`config.mk`:
```
export PLATFORM = ihp-sg13g2
export DESIGN_NAME = user_au_stream_router_flat
export DESIGN_NICKNAME = d
export VERILOG_FILES = /design/src/rtl/user_au_stream_router_if.sv /design/src/rtl/user_au_stream_router.sv /design/src/flat_wrapper.sv
export SDC_FILE = /design/constraint.sdc
export NUM_CORES = 1
export LEC_CHECK = 0
export ABC_AREA = 1
export BUFFER_PORTS_ARGS = -buffer_cell sg13g2_buf_2
export CORE_UTILIZATION = 52
export DETAILED_ROUTE_END_ITERATION = 10
export PLACE_DENSITY = 0.92
export SETUP_SLACK_MARGIN = 0.05
export SLEW_MARGIN = 40
export SYNTH_ARGS = -nofsm -noshare
export SYNTH_HDL_FRONTEND = slang
export SYNTH_SLANG_ARGS = --single-unit
```
`constraint.sdc`:
```
create_clock -name clk_i -period 1.9 [get_ports clk_i]
set_input_delay 0.095 -clock clk_i [delete_from_list [all_inputs] [get_ports clk_i]]
set_output_delay 0.095 -clock clk_i [all_outputs]
set_load 0.01 [all_outputs]
```
`src/rtl/user_au_stream_router_if.sv`:
```
// Stream interface for user_au_stream_router: source-side sample port and
// sink-side tagged FIFO port.
// Handshake: a transfer happens on a rising clock edge where valid and ready
// are both high; valid must not depend on ready, and data/tag are held
// stable while valid is high and ready is low.
interface user_au_stream_router_if #(
    parameter int DataWidth = 32,
    parameter int TagW      = 1
);
    logic [DataWidth-1:0] in_data_i;
    logic                 in_valid_i;
    logic                 in_ready_o;
    logic [DataWidth-1:0] out_data_o;
    logic [TagW-1:0]      out_chan_o;
    logic                 out_valid_o;
    logic                 out_ready_i;

    // Router side
    modport slave (
        input  in_data_i, in_valid_i, out_ready_i,
        output in_ready_o, out_data_o, out_chan_o, out_valid_o
    );

    // Source/sink side
    modport master (
        output in_data_i, in_valid_i, out_ready_i,
        input  in_ready_o, out_data_o, out_chan_o, out_valid_o
    );
endinterface

```
`src/rtl/user_au_stream_router.sv`:
```
// user_au_stream_router: routes a tagged audio sample stream through
// NumStages external stages in index order, skipping stages set in a runtime
// bypass mask. Mask changes wait until no sample is in flight. Results land in
// a registered output FIFO with their interleaved channel tag.
// Optional feature macro: AU_ROUTER_PEAK_EN adds per-channel peak |sample|
// registers (peak_o) with a clear input (peak_clr_i).
module user_au_stream_router #(
    parameter int DataWidth   = 32,
    parameter int NumStages   = 4,
    parameter int NumChannels = 2,
    parameter int FifoDepth   = 4,
    parameter int MaxInFlight = 8,
    localparam int TagW = (NumChannels > 1) ? $clog2(NumChannels) : 1,
    localparam int IfW  = $clog2(MaxInFlight + 1)
) (
    input  logic                           clk_i,
    input  logic                           rst_i,
    user_au_stream_router_if.slave         au,
    output logic [NumStages*DataWidth-1:0] stg_data_o,
    output logic [NumStages-1:0]           stg_valid_o,
    input  logic [NumStages-1:0]           stg_ready_i,
    input  logic [NumStages*DataWidth-1:0] stg_data_i,
    input  logic [NumStages-1:0]           stg_valid_i,
    output logic [NumStages-1:0]           stg_ready_o,
    input  logic [NumStages-1:0]           cfg_bypass_i,
    input  logic                           cfg_update_i,
    output logic                           busy_o,
    output logic [IfW-1:0]                 inflight_o
`ifdef AU_ROUTER_PEAK_EN
    ,
    input  logic                             peak_clr_i,
    output logic [NumChannels*DataWidth-1:0] peak_o
`endif
);
    localparam int TPtrW = (MaxInFlight > 1) ? $clog2(MaxInFlight) : 1;
    localparam int OPtrW = (FifoDepth > 1) ? $clog2(FifoDepth) : 1;
    localparam int OCntW = $clog2(FifoDepth + 1);

    typedef enum logic [1:0] {ST_RUN, ST_DRAIN, ST_APPLY} state_t;

    state_t               state_q;
    logic [NumStages-1:0] mask_q;
    logic [NumStages-1:0] pend_q;
    logic [TagW-1:0]      chan_q;
    logic [IfW-1:0]       inflight_q;
    logic [TagW-1:0]      tag_mem_q [MaxInFlight];
    logic [TPtrW-1:0]     tag_wr_q;
    logic [TPtrW-1:0]     tag_rd_q;
    logic [DataWidth-1:0] odata_q [FifoDepth];
    logic [TagW-1:0]      otag_q [FifoDepth];
    logic [OPtrW-1:0]     owr_q;
    logic [OPtrW-1:0]     ord_q;
    logic [OCntW-1:0]     ocnt_q;

    logic                 accept_ok;
    logic                 head_r;
    logic [DataWidth-1:0] end_d;
    logic                 end_v;
    logic                 fifo_wr_ok;
    logic                 accept;
    logic                 retire;
    logic                 pop;
    logic [TagW-1:0]      ret_tag;

    function automatic logic [TPtrW-1:0] tinc(input logic [TPtrW-1:0] p);
        return (p == TPtrW'(MaxInFlight - 1)) ? '0 : p + 1'b1;
    endfunction

    function automatic logic [OPtrW-1:0] oinc(input logic [OPtrW-1:0] p);
        return (p == OPtrW'(FifoDepth - 1)) ? '0 : p + 1'b1;
    endfunction

    assign accept_ok      = (state_q == ST_RUN) && (inflight_q < IfW'(MaxInFlight));
    assign au.in_ready_o  = accept_ok && head_r;
    assign accept         = au.in_valid_i && au.in_ready_o;
    assign pop            = au.out_valid_o && au.out_ready_i;
    // A pop frees a slot in the same cycle, so a full FIFO can still take a write.
    assign fifo_wr_ok     = (ocnt_q != OCntW'(FifoDepth)) || pop;
    assign retire         = end_v && fifo_wr_ok;
    // With nothing in flight the retiring sample is the one being accepted now.
    assign ret_tag        = (inflight_q == '0) ? chan_q : tag_mem_q[tag_rd_q];
    assign au.out_valid_o = (ocnt_q != '0);
    assign au.out_data_o  = odata_q[ord_q];
    assign au.out_chan_o  = otag_q[ord_q];
    assign busy_o         = (state_q != ST_RUN);
    assign inflight_o     = inflight_q;

    // Forward path: source valid/data ripple through the unbypassed stages to the FIFO.
    always_comb begin
        logic [DataWidth-1:0] cur_d;
        logic                 cur_v;
        cur_d       = au.in_data_i;
        cur_v       = au.in_valid_i && accept_ok;
        stg_data_o  = '0;
        stg_valid_o = '0;
        for (int k = 0; k < NumStages; k++) begin
            if (!mask_q[k]) begin
                stg_data_o[k*DataWidth +: DataWidth] = cur_d;
                stg_valid_o[k]                       = cur_v;
                cur_d = stg_data_i[k*DataWidth +: DataWidth];
                cur_v = stg_valid_i[k];
            end
        end
        end_d = cur_d;
        end_v = cur_v;
    end

    // Backward path: FIFO space ripples back through the unbypassed stages to the source.
    always_comb begin
        logic cur_r;
        cur_r       = fifo_wr_ok;
        stg_ready_o = '0;
        for (int k = NumStages - 1; k >= 0; k--) begin
            if (!mask_q[k]) begin
                stg_ready_o[k] = cur_r;
                cur_r          = stg_ready_i[k];
            end
        end
        head_r = cur_r;
    end

    // Reconfiguration FSM: latch request, wait for in-flight to empty, then swap mask.
    always_ff @(posedge clk_i) begin
        if (rst_i) begin
            state_q <= ST_RUN;
            mask_q  <= '0;
            pend_q  <= '0;
        end else begin
            if (cfg_update_i) pend_q <= cfg_bypass_i;
            case (state_q)
                ST_RUN:   if (cfg_update_i) state_q <= ST_DRAIN;
                ST_DRAIN: if (inflight_q == '0) state_q <= ST_APPLY;
                ST_APPLY: begin
                    // A request landing in this very cycle is the newest one, so it wins.
                    mask_q  <= cfg_update_i ? cfg_bypass_i : pend_q;
                    state_q <= ST_RUN;
                end
                default:  state_q <= ST_RUN;
            endcase
        end
    end

    // Channel counter, in-flight count and tag FIFO (one tag per accepted sample).
    always_ff @(posedge clk_i) begin
        if (rst_i) begin
            chan_q     <= '0;
            inflight_q <= '0;
            tag_wr_q   <= '0;
            tag_rd_q   <= '0;
            for (int i = 0; i < MaxInFlight; i++) tag_mem_q[i] <= '0;
        end else begin
            if (accept) begin
                tag_mem_q[tag_wr_q] <= chan_q;
                tag_wr_q            <= tinc(tag_wr_q);
                chan_q <= (chan_q == TagW'(NumChannels - 1)) ? '0 : chan_q + 1'b1;
            end
            if (retire) tag_rd_q <= tinc(tag_rd_q);
            case ({accept, retire})
                2'b10:   inflight_q <= inflight_q + 1'b1;
                2'b01:   inflight_q <= inflight_q - 1'b1;
                default: inflight_q <= inflight_q;
            endcase
        end
    end

    // Output FIFO holding {tag, data}; head is read straight from registers.
    always_ff @(posedge clk_i) begin
        if (rst_i) begin
            owr_q  <= '0;
            ord_q  <= '0;
            ocnt_q <= '0;
            for (int i = 0; i < FifoDepth; i++) begin
                odata_q[i] <= '0;
                otag_q[i]  <= '0;
            end
        end else begin
            if (retire) begin
                odata_q[owr_q] <= end_d;
                otag_q[owr_q]  <= ret_tag;
                owr_q          <= oinc(owr_q);
            end
            if (pop) ord_q <= oinc(ord_q);
            case ({retire, pop})
                2'b10:   ocnt_q <= ocnt_q + 1'b1;
                2'b01:   ocnt_q <= ocnt_q - 1'b1;
                default: ocnt_q <= ocnt_q;
            endcase
        end
    end

`ifdef AU_ROUTER_PEAK_EN
    logic [DataWidth-1:0] peak_q [NumChannels];
    logic [DataWidth-1:0] wr_abs;

    // |sample| of the FIFO write; the most negative value saturates to max positive.
    always_comb begin
        if (end_d == {1'b1, {(DataWidth-1){1'b0}}}) wr_abs = {1'b0, {(DataWidth-1){1'b1}}};
        else if (end_d[DataWidth-1])                wr_abs = ~end_d + 1'b1;
        else                                        wr_abs = end_d;
    end

    // Per-channel running peak; a write in the clear cycle seeds that channel.
    always_ff @(posedge clk_i) begin
        if (rst_i) begin
            for (int c = 0; c < NumChannels; c++) peak_q[c] <= '0;
        end else begin
            for (int c = 0; c < NumChannels; c++) begin
                if (peak_clr_i) begin
                    peak_q[c] <= (retire && ret_tag == TagW'(c)) ? wr_abs : '0;
                end else if (retire && ret_tag == TagW'(c) && wr_abs > peak_q[c]) begin
                    peak_q[c] <= wr_abs;
                end
            end
        end
    end

    // Flatten the peak registers onto the output bus, channel 0 in the low slice.
    always_comb begin
        peak_o = '0;
        for (int c = 0; c < NumChannels; c++) peak_o[c*DataWidth +: DataWidth] = peak_q[c];
    end
`endif
endmodule

```
`src/flat_wrapper.sv`:
```
// flat-port wrapper written by rule: the top's interface ports become plain ports
module user_au_stream_router_flat 
#(
    parameter int DataWidth   = 32,
    parameter int NumStages   = 4,
    parameter int NumChannels = 2,
    parameter int FifoDepth   = 4,
    parameter int MaxInFlight = 8,
    localparam int TagW = (NumChannels > 1) ? $clog2(NumChannels) : 1,
    localparam int IfW  = $clog2(MaxInFlight + 1)
)
  (clk_i, rst_i, stg_data_o, stg_valid_o, stg_ready_i, stg_data_i, stg_valid_i, stg_ready_o, cfg_bypass_i, cfg_update_i, busy_o, inflight_o, au_in_data_i, au_in_valid_i, au_out_ready_i, au_in_ready_o, au_out_data_o, au_out_chan_o, au_out_valid_o);
  user_au_stream_router_if #(.DataWidth(DataWidth), .TagW((1))) au_i ();
  input  logic clk_i;
  input  logic rst_i;
  output logic [NumStages*DataWidth-1:0] stg_data_o;
  output logic [NumStages-1:0] stg_valid_o;
  input  logic [NumStages-1:0] stg_ready_i;
  input  logic [NumStages*DataWidth-1:0] stg_data_i;
  input  logic [NumStages-1:0] stg_valid_i;
  output logic [NumStages-1:0] stg_ready_o;
  input  logic [NumStages-1:0] cfg_bypass_i;
  input  logic cfg_update_i;
  output logic busy_o;
  output logic [IfW-1:0] inflight_o;
  input wire logic [$bits(au_i.in_data_i)-1:0] au_in_data_i;
  input wire logic [$bits(au_i.in_valid_i)-1:0] au_in_valid_i;
  input wire logic [$bits(au_i.out_ready_i)-1:0] au_out_ready_i;
  output wire logic [$bits(au_i.in_ready_o)-1:0] au_in_ready_o;
  output wire logic [$bits(au_i.out_data_o)-1:0] au_out_data_o;
  output wire logic [$bits(au_i.out_chan_o)-1:0] au_out_chan_o;
  output wire logic [$bits(au_i.out_valid_o)-1:0] au_out_valid_o;
  assign au_i.in_data_i = au_in_data_i;
  assign au_i.in_valid_i = au_in_valid_i;
  assign au_i.out_ready_i = au_out_ready_i;
  assign au_in_ready_o = au_i.in_ready_o;
  assign au_out_data_o = au_i.out_data_o;
  assign au_out_chan_o = au_i.out_chan_o;
  assign au_out_valid_o = au_i.out_valid_o;
  user_au_stream_router #(.DataWidth(DataWidth), .NumStages(NumStages), .NumChannels(NumChannels), .FifoDepth(FifoDepth), .MaxInFlight(MaxInFlight)) u_core (.clk_i(clk_i), .rst_i(rst_i), .au(au_i), .stg_data_o(stg_data_o), .stg_valid_o(stg_valid_o), .stg_ready_i(stg_ready_i), .stg_data_i(stg_data_i), .stg_valid_i(stg_valid_i), .stg_ready_o(stg_ready_o), .cfg_bypass_i(cfg_bypass_i), .cfg_update_i(cfg_update_i), .busy_o(busy_o), .inflight_o(inflight_o));
endmodule
```
-- Yosys cells after proc, flatten, opt, wreduce, memory -nomap -nowiden
Memory sizes are Yosys's and may differ from the RTL's. A register that Yosys moved wholly into a read port is not among the register bits.
Cells that the tools add are included.
Widths: inputs -> output; s select.
- flip-flop bits (word level): 28
- bits in writable memories: 140
- bits of input ports: 177
- memories kept: 3
- $add $sub $neg: 9
- magnitude comparators: 1
- equal/unequal tests: 13
- muxes and demuxes: 59
- reductions and logical operators: 17
- memory list (memory ; words ; bits a word ; rd ports ; clocked after memory_dff ; wr ports ; line ; source):
    u_core.odata_q ; 4 ; 32 ; 1 ; 1 ; 4 ; user_au_stream_router.sv:49 ; logic [DataWidth-1:0] odata_q [FifoDepth];
    u_core.tag_mem_q ; 8 ; 1 ; 1 ; 1 ; 8 ; user_au_stream_router.sv:46 ; logic [TagW-1:0] tag_mem_q [MaxInFlight];
    u_core.otag_q ; 4 ; 1 ; 1 ; 1 ; 4 ; user_au_stream_router.sv:50 ; logic [TagW-1:0] otag_q [FifoDepth];
- operators with widths (cell ; number):
    $mux 32 ; 9
    $reduce_or 32->1 ; 1
    $mux 1 ; 31
    $mux 2 ; 10
    $mux 3 ; 5
    $eq 2x2->1 const B ; 5
    $add 3x1->3 const B ; 3
    $pmux 4 s2 ; 1
    $eq 2x1->1 const B ; 3
    $eq 3x3->1 const B ; 2
    $logic_and 1x1->1 ; 6
    $pmux 3 s2 ; 1
    $reduce_bool 2->1 ; 3
    $add 2x1->2 const B ; 2
    $add 4x1->4 const B ; 1
    $logic_not 4->1 ; 1
    $lt 4x4->1 const B ; 1
    $mux 4 ; 1
    $pmux 2 s2 ; 1
    $sub 4x1->4 const B ; 1
    $ne 3x3->1 const B ; 1
    $reduce_bool 3->1 ; 1
    $sub 3x1->3 const B ; 1
    $logic_not 2->1 ; 1
    other kinds (6) ; 7

-- Logic depth before layout (Yosys ltp)
Gate-level depths: netlist of run 1.
- word-level depth: 14
- mapped depth: 14

-- Worst setup path after synthesis of run 1
Ideal clock, no wire load.
- kind: register to register
- start point: reg u_core.inflight_q[3], in the netlist u_core.inflight_o[3]
- end point: mem u_core.odata_q[2][0]
- library setup time: 0.129 ns
- arrival time: 1.233 ns
- data required time: 1.771 ns
- setup slack: 0.538 ns
- stages on the path, launching flop included: 14
- path buffers: 2
- clock period less this slack: 1.362 ns
- cells stage by stage: dfrbpq_1 inv_1 nand4_1 nand3_1 nand3_1 nand2_1 nand2_1 nand2_2 buf_8 nand2_2 nor3_2 inv_2 buf_4 o21ai_1
- RTL lines (what ; line ; source):
    start: declaration ; user_au_stream_router.sv:45 ; logic [IfW-1:0] inflight_q;
    start signal: assignment ; user_au_stream_router.sv:159 ; 2'b10: inflight_q <= inflight_q + 1'b1;
    start signal: assignment ; user_au_stream_router.sv:160 ; 2'b01: inflight_q <= inflight_q - 1'b1;
    start signal: assignment ; user_au_stream_router.sv:161 ; default: inflight_q <= inflight_q;
    end: declaration ; user_au_stream_router.sv:49 ;

-- Worst setup path after layout of run 1
- start point: reg u_core.mask_q[1]
- end point: out stg_data_o[111]
- word-level cells in the longest chain between the ends: 3
- RTL lines (what ; line ; source):
    start: declaration ; user_au_stream_router.sv:42 ; logic [NumStages-1:0] mask_q;
    start signal: assignment ; user_au_stream_router.sv:135 ; mask_q <= cfg_update_i ? cfg_bypass_i : pend_q;
    $mux 32 (3 in a row) ; user_au_stream_router.sv:97 ; if (!mask_q[k]) begin
    end: declaration ; flat_wrapper.sv:16 ; output logic [NumStages*DataWidth-1:0] stg_data_o;
No other way between the ends.

==> results.md, run 1 <==
- Source of the critical timing path: u_core.mask_q[1]
- Total Wirelength: 59.5 mm
- Placed Instance Area: 23100 um^2
- Violations in the final reports: max-fanout violations
- Clock Power Share: 33.0%
- Reported max-cap violation count: 0
- TritonCTS clock tree: done
- Pins over their fanout limit: 1
- Result of the run: finished with violations
- Endpoint arrival time on the critical path: 1680 ps
- Worst Max-Slew Pin Slew: 350 ps
- Drt via density: 6.02
- Maximum vdd drop: 0.0144 V
- Number of warnings issued by yosys: 1
- Top-count cell post-synth: sg13g2_nand2_1
- Critical path endpoint: stg_data_o[111]
- Cell count after synthesis: 1376
- Routed length per instance: 29.4 um
- Routability-driven placement congestion ratio: 0.707
- Leakage: 0.803 uW
- GRT overflow: 0
- Non-filler instance count after layout: 2021
- Hold Crit Start: au_in_valid_i
- Total number of placement rows: 49
- Area grow syn2layout: 34.1%
- Number of well taps: 0
- Path type of the worst setup path: reg2out
- Number of input and output port buffers inserted: 352
- Fill cells: 1605
- Pin count of the biggest net entering global routing: 17
- Rel. slew slack: 86.0%
- Storage element area: 8480 um^2
- Achievable Freq: 563 MHz
- Global-route wire length before repair: 86.0 mm
- Number of hold-slack violations in the final timing report: 0
- Post-route core utilization: 71.2%
- Capture point of the worst reg-to-reg path: u_core.odata_q[3][10]
- Placed Cells: 1953
- Antenna fix cells: 0
- Share of layout cells above drive strength 1: 22.4%
- Area occupied by multi-input gates: 8730 um^2
- Combinational power share: 19.7%
- Routed vias: 12165
- Critical path data required time: 1800 ps
- Deepest clock path buffer count: 3
- Root Driver: sg13g2_buf_8
- Clock latency of the later-clocked register in the worst-skew pair: 380 ps
- Yosys cell types: 29
- Clk_skew: 12.4 ps
- Placeable core region: 34900 um^2
- Worst R2R Setup Slack: 180 ps
- Number of antenna violations at the first check in global routing: 0
- Avg Synthesized Cell Area: 13.5 um^2
- Commonest cells in the netlist: sg13g2_nand2_1 (295), sg13g2_o21ai_1 (227), sg13g2_dfrbpq_1 (173)
- Final setup TNS: 0 ps
- Power share of the sequential group: 47.3%
- Detailed placement HPWL: 47.8 mm
- DRC violations left: 0
- TritonRoute pass-1 iters: 4
- Main flop type after synthesis: sg13g2_dfrbpq_1
- Total count of max-transition violations in the final report: 0
- Setup repair after global routing missed its margin: true
- Number of top-level pins: 353
- Synthesized cell area: 18600 um^2
- Crit. End Element: output port
- Min-delay worst type: in2reg
- Die span in x: 224 um
- Post-route cell area: 24900 um^2
- CTS Buf Count: 49
- Switching power summed over all nets: 2750 uW
- Path depth of the worst reg2reg path: 11
- Max FO, Critical Path: 8
- Overall die height: 224 um
- Die ar.: 50100 um^2
- Clock input transition at the sequential cells of the worst setup and hold paths: 30 ps
- Critical path startpoint category: flop
- Number of synthesized register bits: 173
- Final setup fails: 0
- Proportion of netlist area held by the largest area contributor: 45.7%
- H-tree level count: 5
- Cell type contributing the most total cell area after synthesis: sg13g2_dfrbpq_1
- Starting utilization of the core area: 53.1%
- Power density over the cells: 454 nW/um^2
- Reg-to-Reg Start: u_core.inflight_o[3]
- Number of global-route vias before repair: 11467
- Switch share: 24.3%
- Post-layout minimum cycle time: 1780 ps
- Sequential-to-total area share from yosys stat: 45.7%
- Share of the clock period used by the worst path: 93.5%
- Number of sinks on the clock net: 173
- Antenna violation net count after detailed routing: 0
- Total track usage: 15.1%
- Top post-synthesis cells by area: sg13g2_dfrbpq_1 (46%), sg13g2_nand2_1 (12%), sg13g2_o21ai_1 (11%)
- Internal power: 8550 uW
- Post-layout net count: 2187
- Drt first-iter violations: 959
-- routing by layer --
layer   track usage, %  wire length (um)  vias to the layer above
Metal1               -                 -                     5777
Metal2            37.5             28800                     5595
Metal3            23.5             25400                      764
Metal4            1.08              4920                       29
Metal5           0.110               331                        -
-- kinds of logic (layout without fill, tap and decap cells) --
logic type,Yosys count,after routing,share of synthesized area (%)
AO/OA/AOI/OAI,414,414,20.6
XOR/XNOR,3,3,0.235
AND/OR/NAND/NOR,614,614,26.0
flip-flops,173,173,45.7
buffers and inverters,171,644,7.47
other,1,173,0.0391
-- timing repair --
| action | 4_1_cts | 5_1_grt |
|---|---|---|
| gates cloned | 0 | 0 |
| resized for setup | 6 | 21 |
| endpoints found under the hold margin | 9 | 0 |
| setup buffers | 0 | 1 |
| hold buffers | 5 | 0 |
| endpoints found under the setup margin | 13 | 30 |
| pin swaps | 0 | 1 |
-- critical path: stages, from the launching register on --
cell,delay (ps)
sg13g2_dfrbpq_2,230
sg13g2_buf_1,120
sg13g2_buf_1,150
sg13g2_buf_2,170
sg13g2_buf_2,140
sg13g2_nand2_1,90
sg13g2_o21ai_1,100
sg13g2_a21oi_1,130
sg13g2_and2_1,100
sg13g2_buf_2,80
-- power by group through the flow --
stage | clock network [uW] | registers [uW] | logic [uW]
6_report | 3730 | 5340 | 2230
5_1_grt | 3890 | 5360 | 2410
4_1_cts | 3740 | 5340 | 2160
3_5_place_dp | 0 | 5380 | 2120
3_3_place_gp | 0 | 5370 | 2080
2_1_floorplan | 0 | 5340 | 1170
-- area by class of cell --
class	count	area share [%]
clock buffer	49	6.04
clock inverter	13	0.284
inverter	68	1.54
multi-input combinational	1031	35.1
sequential	173	34.1
tie	173	5.04
timing repair buffer	514	17.9
-- worst min-delay path by stage --
stage / end / slack [ps] / cells after the start
after floorplan: u_core.state_q[0] / 210 / 2
after global placement: u_core.ocnt_q[2] / 280 / 1
after detailed placement: u_core.odata_q[2][12] / 280 / 2
after CTS: u_core.tag_wr_q[1] / 50 / 4
after global routing: u_core.tag_wr_q[1] / 50 / 4
final: u_core.tag_wr_q[1] / 60 / 4
-- per-stage QoR --
stage | total power, uW | hold slack [ps] | setup WS (ps)
2_1_floorplan | 6520 | 209 | 538
3_3_place_gp | 7450 | 276 | 233
3_5_place_dp | 7500 | 282 | 158
4_1_cts | 11200 | 48.1 | 69.2
5_1_grt | 11700 | 47.8 | 43.9
6_report | 11300 | 55.2 | 123
-- registers in the layout (all words and copies together), names as in the netlist, named ones only --
| register | count |
|---|---|
| u_core.tag_rd_q | 3 |
| u_core.mask_q | 4 |
| u_core.inflight_o | 4 |
| u_core.pend_q | 4 |
| u_core.ord_q | 2 |
| u_core.tag_wr_q | 3 |
| u_core.ocnt_q | 3 |
| u_core.odata_q | 128 |
| u_core.tag_mem_q | 8 |
| u_core.chan_q | 1 |
| u_core.otag_q | 4 |
| u_core.state_q | 2 |
| u_core.owr_q | 2 |
-- cell usage in the layout (no fill, tap or decap), drive strengths merged, types with 20 or more instances in the layout --
cell type,netlist,routed
buf,103,558
nand2,297,297
o21ai,227,227
tiehi,1,173
dfrbpq,173,173
nor2,161,161
a21oi,154,154
inv,68,81
nand2b,42,42
nor2b,38,38
a22oi,33,33
and2,32,32
nand3,20,20
(Power assumes the default switching activity.)
==> run 2: changes to the inputs <==
--- a/config.mk
+++ b/config.mk
@@ -7,9 +7,9 @@
 export LEC_CHECK = 0
 export ABC_AREA = 1
 export BUFFER_PORTS_ARGS = -buffer_cell sg13g2_buf_2
-export CORE_UTILIZATION = 52
+export CORE_UTILIZATION = 32
 export DETAILED_ROUTE_END_ITERATION = 10
-export PLACE_DENSITY = 0.92
+export PLACE_DENSITY = 0.65
 export SETUP_SLACK_MARGIN = 0.05
 export SLEW_MARGIN = 40
 export SYNTH_ARGS = -nofsm -noshare
==> results.md, run 2 (same netlist as run 1, synthesis figures left out) <==
- Achievable Freq: 576 MHz (+2.4%)
- Clock input transition at the sequential cells of the worst setup and hold paths: 30 ps (about the same)
- Deepest clock path buffer count: 3 (unchanged)
- Share of layout cells above drive strength 1: 22.9% (+0.53 points)
- Total Wirelength: 58.6 mm (-1.5%)
- Leakage: 2.11 uW (+160%)
- Cell chain of the critical path: buf_8 -> buf_8 -> buf_4 -> buf_2 -> nand2_1 -> o21ai_1 -> nand2_1 -> o21ai_1 -> a21oi_2 -> and2_1 -> buf_2
- Worst Max-Slew Pin Slew: 333 ps (-17.5 ps)
- Area grow syn2layout: 35.7%
- Pre-CTS WS: 147 ps (-11.1 ps)
- Reported max-cap violation count: 0 (unchanged)
- Maximum vdd drop: 0.0101 V (-30%)
- Post-layout minimum cycle time: 1730 ps (-42.4 ps)
- Die span in x: 276 um (+23%)
- Slowest-stage cell, CP: sg13g2_dfrbpq_2
- Non-filler instance count after layout: 2044 (+1.1%)
- Antenna fix cells: 0 (unchanged)
- Register ranked first by flip-flop count: u_core.odata_q
- Pin count of the biggest net entering global routing: 17 (unchanged)
- Clock latency of the later-clocked register in the worst-skew pair: 370 ps (about the same)
- Sum of buffers and inverters on the critical path: 5 (unchanged)
- Antenna violation net count after detailed routing: 0 (unchanged)
- Max FO, Critical Path: 8 (unchanged)
- Min-delay worst type: in2reg
- Global-route wire length before repair: 85.9 mm (-0.13%)
- Placed Cells: 1963 (+0.51%)
- Global route hottest layer: Metal2
- Total track usage: 9.91% (-5.2 points)
- Number of antenna violations at the first check in global routing: 0 (unchanged)
- Rel. slew slack: 86.7% (+0.70 points)
- Number of global-route vias before repair: 11623 (+1.4%)
- Cell family with the largest share of critical-path delay: buffers and inverters
- Placeable core region: 57300 um^2 (+64%)
- Starting utilization of the core area: 32.4% (-21 points)
- Endpoint arrival time on the critical path: 1640 ps (-40 ps)
- Hold Crit Start: au_out_ready_i
- Setup repair after global routing missed its margin: true
- Detailed placement HPWL: 49.0 mm (+2.5%)
- Number of well taps: 0 (unchanged)
- Final setup TNS: 0 ps (unchanged)
- Post-layout net count: 2210 (+1.1%)
- Clk_skew: 6.91 ps (-5.45 ps)
- Overall die height: 276 um (+23%)
- Share of the clock period used by the worst path: 91.3% (-2.2 points)
- Fill cells: 3691 (+130%)
- Routability-driven placement congestion ratio: 0.603 (-15%)
- Registers with the most flip-flops: u_core.odata_q: 128 flops, u_core.tag_mem_q: 8 flops
- Drt first-iter violations: 674 (-30%)
- Routed length per instance: 28.7 um (-2.6%)
- Number of sinks on the clock net: 173 (unchanged)
- TritonCTS clock tree: done
- Commonest non-fill, non-tap cells in the layout: sg13g2_buf_2 (379), sg13g2_nand2_1 (294), sg13g2_o21ai_1 (227), sg13g2_tiehi (173), sg13g2_dfrbpq_1 (171)
- Total number of placement rows: 63 (+29%)
- Final setup fails: 0 (unchanged)
- Number of input and output port buffers inserted: 352 (unchanged)
- Routed vias: 11394 (-6.3%)
- Pins over their fanout limit: 1 (unchanged)
- Number of top-level pins: 353 (unchanged)
- Total count of max-transition violations in the final report: 0 (unchanged)
- Worst path max stage delay: 230 ps (about the same)
- Critical path startpoint category: flop
- GR Metal2 Demand/Resource: 24.3% (-13 points)
- Most common cell after layout, fill and taps aside: sg13g2_buf_2
- Reg-to-Reg Start: u_core.mask_q[0]
- Result of the run: finished with violations
- CTS Buf Count: 49 (unchanged)
- Path type of the worst setup path: reg2out
- Final worst hold slack: 78.6 ps (+23.4 ps)
- Violations in the final reports: max-fanout violations
- Number of hold-slack violations in the final timing report: 0 (unchanged)
- Metal4 Track Usage GR: 0.295% (-0.79 points)
- Crit. End Element: output port
- Critical path data required time: 1800 ps (about the same)
- Die ar.: 76100 um^2 (+52%)
- TritonRoute pass-1 iters: 5 (+1)
- Source of the critical timing path: u_core.mask_q[0]
- H-tree level count: 5 (unchanged)
- Root Driver: sg13g2_buf_8
- Power density over the cells: 449 nW/um^2 (-1.1%)
- Grt Metal3 use: 15.9% (-7.6 points)
- Max FFs per register: 128 (unchanged)
- DRC violations left: 0 (unchanged)
- Final setup margin: 165 ps (+42.4 ps)
- Drt via density: 5.57 (-7.4%)
- GRT overflow: 0 (unchanged)
## run 2: cell types whose count changed in the layout (fill, tap and decap cells not counted), sizes merged
cell,before,now
buf,558,580
dlygate4sd3,5,6
## run 2: area by class of cell
type                    instances  area (um^2)  area share, %
repair buffers                537         4740           18.8
tie cells                     173         1260           4.99
inverters                      68          383           1.52
clock inverters                13         70.8          0.281
multi-input cells            1031         8760           34.8
clock buffers                  49         1500           5.97
flip-flops and latches        173         8480           33.7
## run 2: metrics by stage
stage	utilization, %	total power, uW	area, um^2
after floorplan	-	6520	19800
after global placement	40.7	7530	23300
after detailed placement	40.7	7560	23300
after CTS	43.6	11300	25000
after global routing	44.0	11700	25200
final	44.0	11300	25200
## run 2: timing repair
| action | in CTS | in global routing |
|---|---|---|
| hold buffers | 6 | 0 |
| endpoints found under the setup margin | 9 | 40 |
| endpoints found under the hold margin | 14 | 0 |
| resized for setup | 7 | 29 |
| pin swaps | 0 | 8 |
| setup buffers | 0 | 13 |
## run 2: path summary, 6_finish.rpt
path / slack, ps / cells after the start / to
min reg2reg: 290 / 2 / u_core.odata_q[2][28]
max: 170 / 11 / stg_data_o[115]
max reg2reg: 210 / 13 / u_core.odata_q[1][27]
min: 80 / 5 / flop
## run 2: routing by layer
layer	vias up	wire, um
Metal5	-	12
Metal4	4	2230
Metal3	275	26000
Metal2	5309	30300
Metal1	5806	-
## run 2: power by group
group	total [uW]	internal, uW	switching [uW]
Sequential	5340	5230	112
Combinational	2230	834	1390
Clock	3740	2520	1220
## run 2: worst min-delay path: cells and delay by family
| family | cells | cell delay [ps] |
|---|---|---|
| simple gates | 3 | 200 |
| buf+inv | 2 | 110 |
==> run 3: changes to the inputs <==
--- a/config.mk
+++ b/config.mk
@@ -7,9 +7,9 @@
 export LEC_CHECK = 0
 export ABC_AREA = 1
 export BUFFER_PORTS_ARGS = -buffer_cell sg13g2_buf_2
-export CORE_UTILIZATION = 32
+export CORE_UTILIZATION = 50
 export DETAILED_ROUTE_END_ITERATION = 10
-export PLACE_DENSITY = 0.65
+export PLACE_DENSITY = 0.89
 export SETUP_SLACK_MARGIN = 0.05
 export SLEW_MARGIN = 40
 export SYNTH_ARGS = -nofsm -noshare
==> results.md, run 3 (same netlist as run 1, synthesis figures left out) <==
- Number of antenna violations at the first check in global routing: 0 (unchanged)
- DRC violations left: 0 (unchanged)
- Worst R2R Setup Slack: 150 ps (-60 ps)
- Pre-CTS WS: 57.3 ps (-89.7 ps)
- Switch share: 24.3% (+0.19 points)
- Number of top-level pins: 353 (unchanged)
- Commonest non-fill, non-tap cells in the layout: sg13g2_buf_2 (371), sg13g2_nand2_1 (295), sg13g2_o21ai_1 (227), sg13g2_tiehi (173), sg13g2_dfrbpq_1 (171)
- Result of the run: finished with violations
- Root Driver: sg13g2_buf_8
- GRT overflow: 0 (unchanged)
- Final setup margin: 147 ps (-18.2 ps)
- Worst Max-Slew Pin Slew: 342 ps (+9.18 ps)
- Number of global-route vias before repair: 11546 (-0.66%)
- Leakage: 0.876 uW (-59%)
- Violations in the final reports: max-fanout violations
- TritonCTS clock tree: done
- Crit. End Element: output port
- Final worst hold slack: 92.3 ps (+13.7 ps)
- Post-layout net count: 2194 (-0.72%)
- Number of hold-slack violations in the final timing report: 0 (unchanged)
- Total number of placement rows: 50 (-21%)
- Placed Cells: 1953 (-0.51%)
- Share of the clock period used by the worst path: 92.3% (+0.96 points)
- Share of layout cells above drive strength 1: 22.5% (-0.41 points)
- Die span in x: 228 um (-17%)
- Setup repair after global routing missed its margin: true
- Area occupied by multi-input gates: 8720 um^2 (-0.41%)
- Drt first-iter violations: 1004 (+49%)
- Non-filler instance count after layout: 2028 (-0.78%)
- Endpoint arrival time on the critical path: 1660 ps (+20 ps)
- Cell chain of the critical path: buf_8 -> buf_8 -> buf_2 -> buf_2 -> nand2_1 -> o21ai_1 -> nand2_1 -> o21ai_1 -> a21oi_1 -> and2_1 -> buf_2
- Clk_skew: 8.10 ps (+1.18 ps)
- Max FFs per register: 128 (unchanged)
- Clock latency of the later-clocked register in the worst-skew pair: 370 ps (about the same)
- Die ar.: 51800 um^2 (-32%)
- Metal4 wirelength from detailed routing: 4.71 mm (+110%)
- Reported max-cap violation count: 0 (unchanged)
- Drt via density: 5.91 (+6.0%)
- Global-route wire length before repair: 86.5 mm (+0.69%)
- Detailed placement HPWL: 48.3 mm (-1.5%)
- Worst path max stage delay: 210 ps (-20 ps)
- Number of sinks on the clock net: 173 (unchanged)
- Path type of the worst setup path: reg2out
- Power density over the cells: 452 nW/um^2 (+0.70%)
- CTS Buf Count: 49 (unchanged)
- Rel. slew slack: 86.4% (-0.37 points)
- Combinational power share: 19.7% (about the same)
- Max FO, Critical Path: 8 (unchanged)
- Register ranked first by flip-flop count: u_core.odata_q
- Clock input transition at the sequential cells of the worst setup and hold paths: 30 ps (about the same)
- Sum of buffers and inverters on the critical path: 5 (unchanged)
- Starting utilization of the core area: 51.1% (+19 points)
- Routability-driven placement congestion ratio: 0.716 (+19%)
- Pins over their fanout limit: 1 (unchanged)
- Storage element area: 8480 um^2 (unchanged)
- Fill cells: 1745 (-53%)
- Registers with the most flip-flops: u_core.odata_q: 128 flops, u_core.tag_mem_q: 8 flops
- Final setup fails: 0 (unchanged)
- Critical path startpoint category: flop
- Total track usage: 14.7% (+4.8 points)
- Number of well taps: 0 (unchanged)
- Post-layout minimum cycle time: 1750 ps (+18.2 ps)
- Most common cell after layout, fill and taps aside: sg13g2_buf_2
- Overall die height: 228 um (-17%)
- Total Wirelength: 59.0 mm (+0.73%)
- Clock Power Share: 33.0% (about the same)
- Area grow syn2layout: 34.8%
- Number of input and output port buffers inserted: 352 (unchanged)
- H-tree level count: 5 (unchanged)
- Maximum vdd drop: 0.0200 V (+98%)
- Power share of the sequential group: 47.3% (about the same)
- Achievable Freq: 570 MHz (-1.0%)
- Placeable core region: 36300 um^2 (-37%)
- Switching power summed over all nets: 2740 uW (+0.80%)
- TritonRoute pass-1 iters: 8 (+3)
- Antenna fix cells: 0 (unchanged)
- Critical path data required time: 1800 ps (about the same)
- Deepest clock path buffer count: 3 (unchanged)
- Final setup TNS: 0 ps (unchanged)
- Total count of max-transition violations in the final report: 0 (unchanged)
- Slowest-stage cell, CP: sg13g2_dfrbpq_2
- Routed length per instance: 29.1 um (+1.5%)
- Min-delay worst type: in2reg
- Metal3 wirelength from detailed routing: 25.5 mm (-2.1%)
- Cell family with the largest share of critical-path delay: buffers and inverters
- Length of routed wiring on Metal2: 28.8 mm (-5.2%)
- Pin count of the biggest net entering global routing: 17 (unchanged)
- Routed vias: 11979 (+5.1%)
- Antenna violation net count after detailed routing: 0 (unchanged)
- Most numerous cell on the critical path: sg13g2_buf_2
- Internal power: 8560 uW (-0.23%)
run 3: cell count changes in the layout (fill, tap and decap cells not counted), sizes merged:
cell,before,now
dlygate4sd3,6,5
buf,580,565
run 3: timing repair:
item / in CTS / in global routing
pin swaps: 1 / 4
setup endpoints to repair: 13 / 44
hold endpoints to repair: 9 / 0
resized for setup: 7 / 17
setup buffers: 1 / 7
cloned: 0 / 0
hold buffers: 5 / 0
run 3: metal layers:
layer | vias to the layer above | GRT usage (%) | part of all wire [%]
Metal1 | 5791 | - | -
Metal4 | 15 | 0.962 | 8.0
Metal2 | 5513 | 36.5 | 49
Metal5 | - | 0 | 0.10
Metal3 | 660 | 23.0 | 43
run 3: final cells by class:
cell class | instances | share of cell area, %
Timing Repair Buffer | 521 | 18.4
Inverter | 68 | 1.53
Clock buffer | 49 | 6.01
Multi-Input combinational cell | 1031 | 34.9
Tie cell | 173 | 5.02
Sequential cell | 173 | 33.9
Clock inverter | 13 | 0.283
run 3: power groups by stage:
stage / clock (uW) / combinational, uW / sequential (uW)
after floorplan: 0 / 1170 / 5340
after global placement: 0 / 2080 / 5370
after detailed placement: 0 / 2130 / 5380
after CTS: 3740 / 2160 / 5340
after global routing: 3900 / 2420 / 5360
final: 3730 / 2230 / 5350
run 3: worst min-delay path, stage by stage:
cell	delay, ps
sg13g2_buf_2	70
sg13g2_inv_1	60
sg13g2_nor2_1	90
sg13g2_a21oi_1	80
run 3: worst paths after layout:
| path | from | endpoint | depth (start not counted) |
|---|---|---|---|
| hold reg to reg | u_core.odata_q[2][17] | u_core.odata_q[2][17] | 2 |
| hold / removal | au_in_valid_i | u_core.tag_wr_q[1] | 4 |
| setup reg to reg | u_core.inflight_o[3] | u_core.odata_q[3][2] | 12 |
| setup / recovery | u_core.mask_q[0] | stg_data_o[103] | 11 |
run 3: metrics by stage:
step	util, %	cell area [um^2]	total power (uW)
5_1_grt	68.9	25000	11700
3_3_place_gp	64.0	23200	7450
4_1_cts	68.6	24900	11200
3_5_place_dp	64.0	23200	7520
6_report	68.9	25000	11300
2_1_floorplan	-	19800	6520
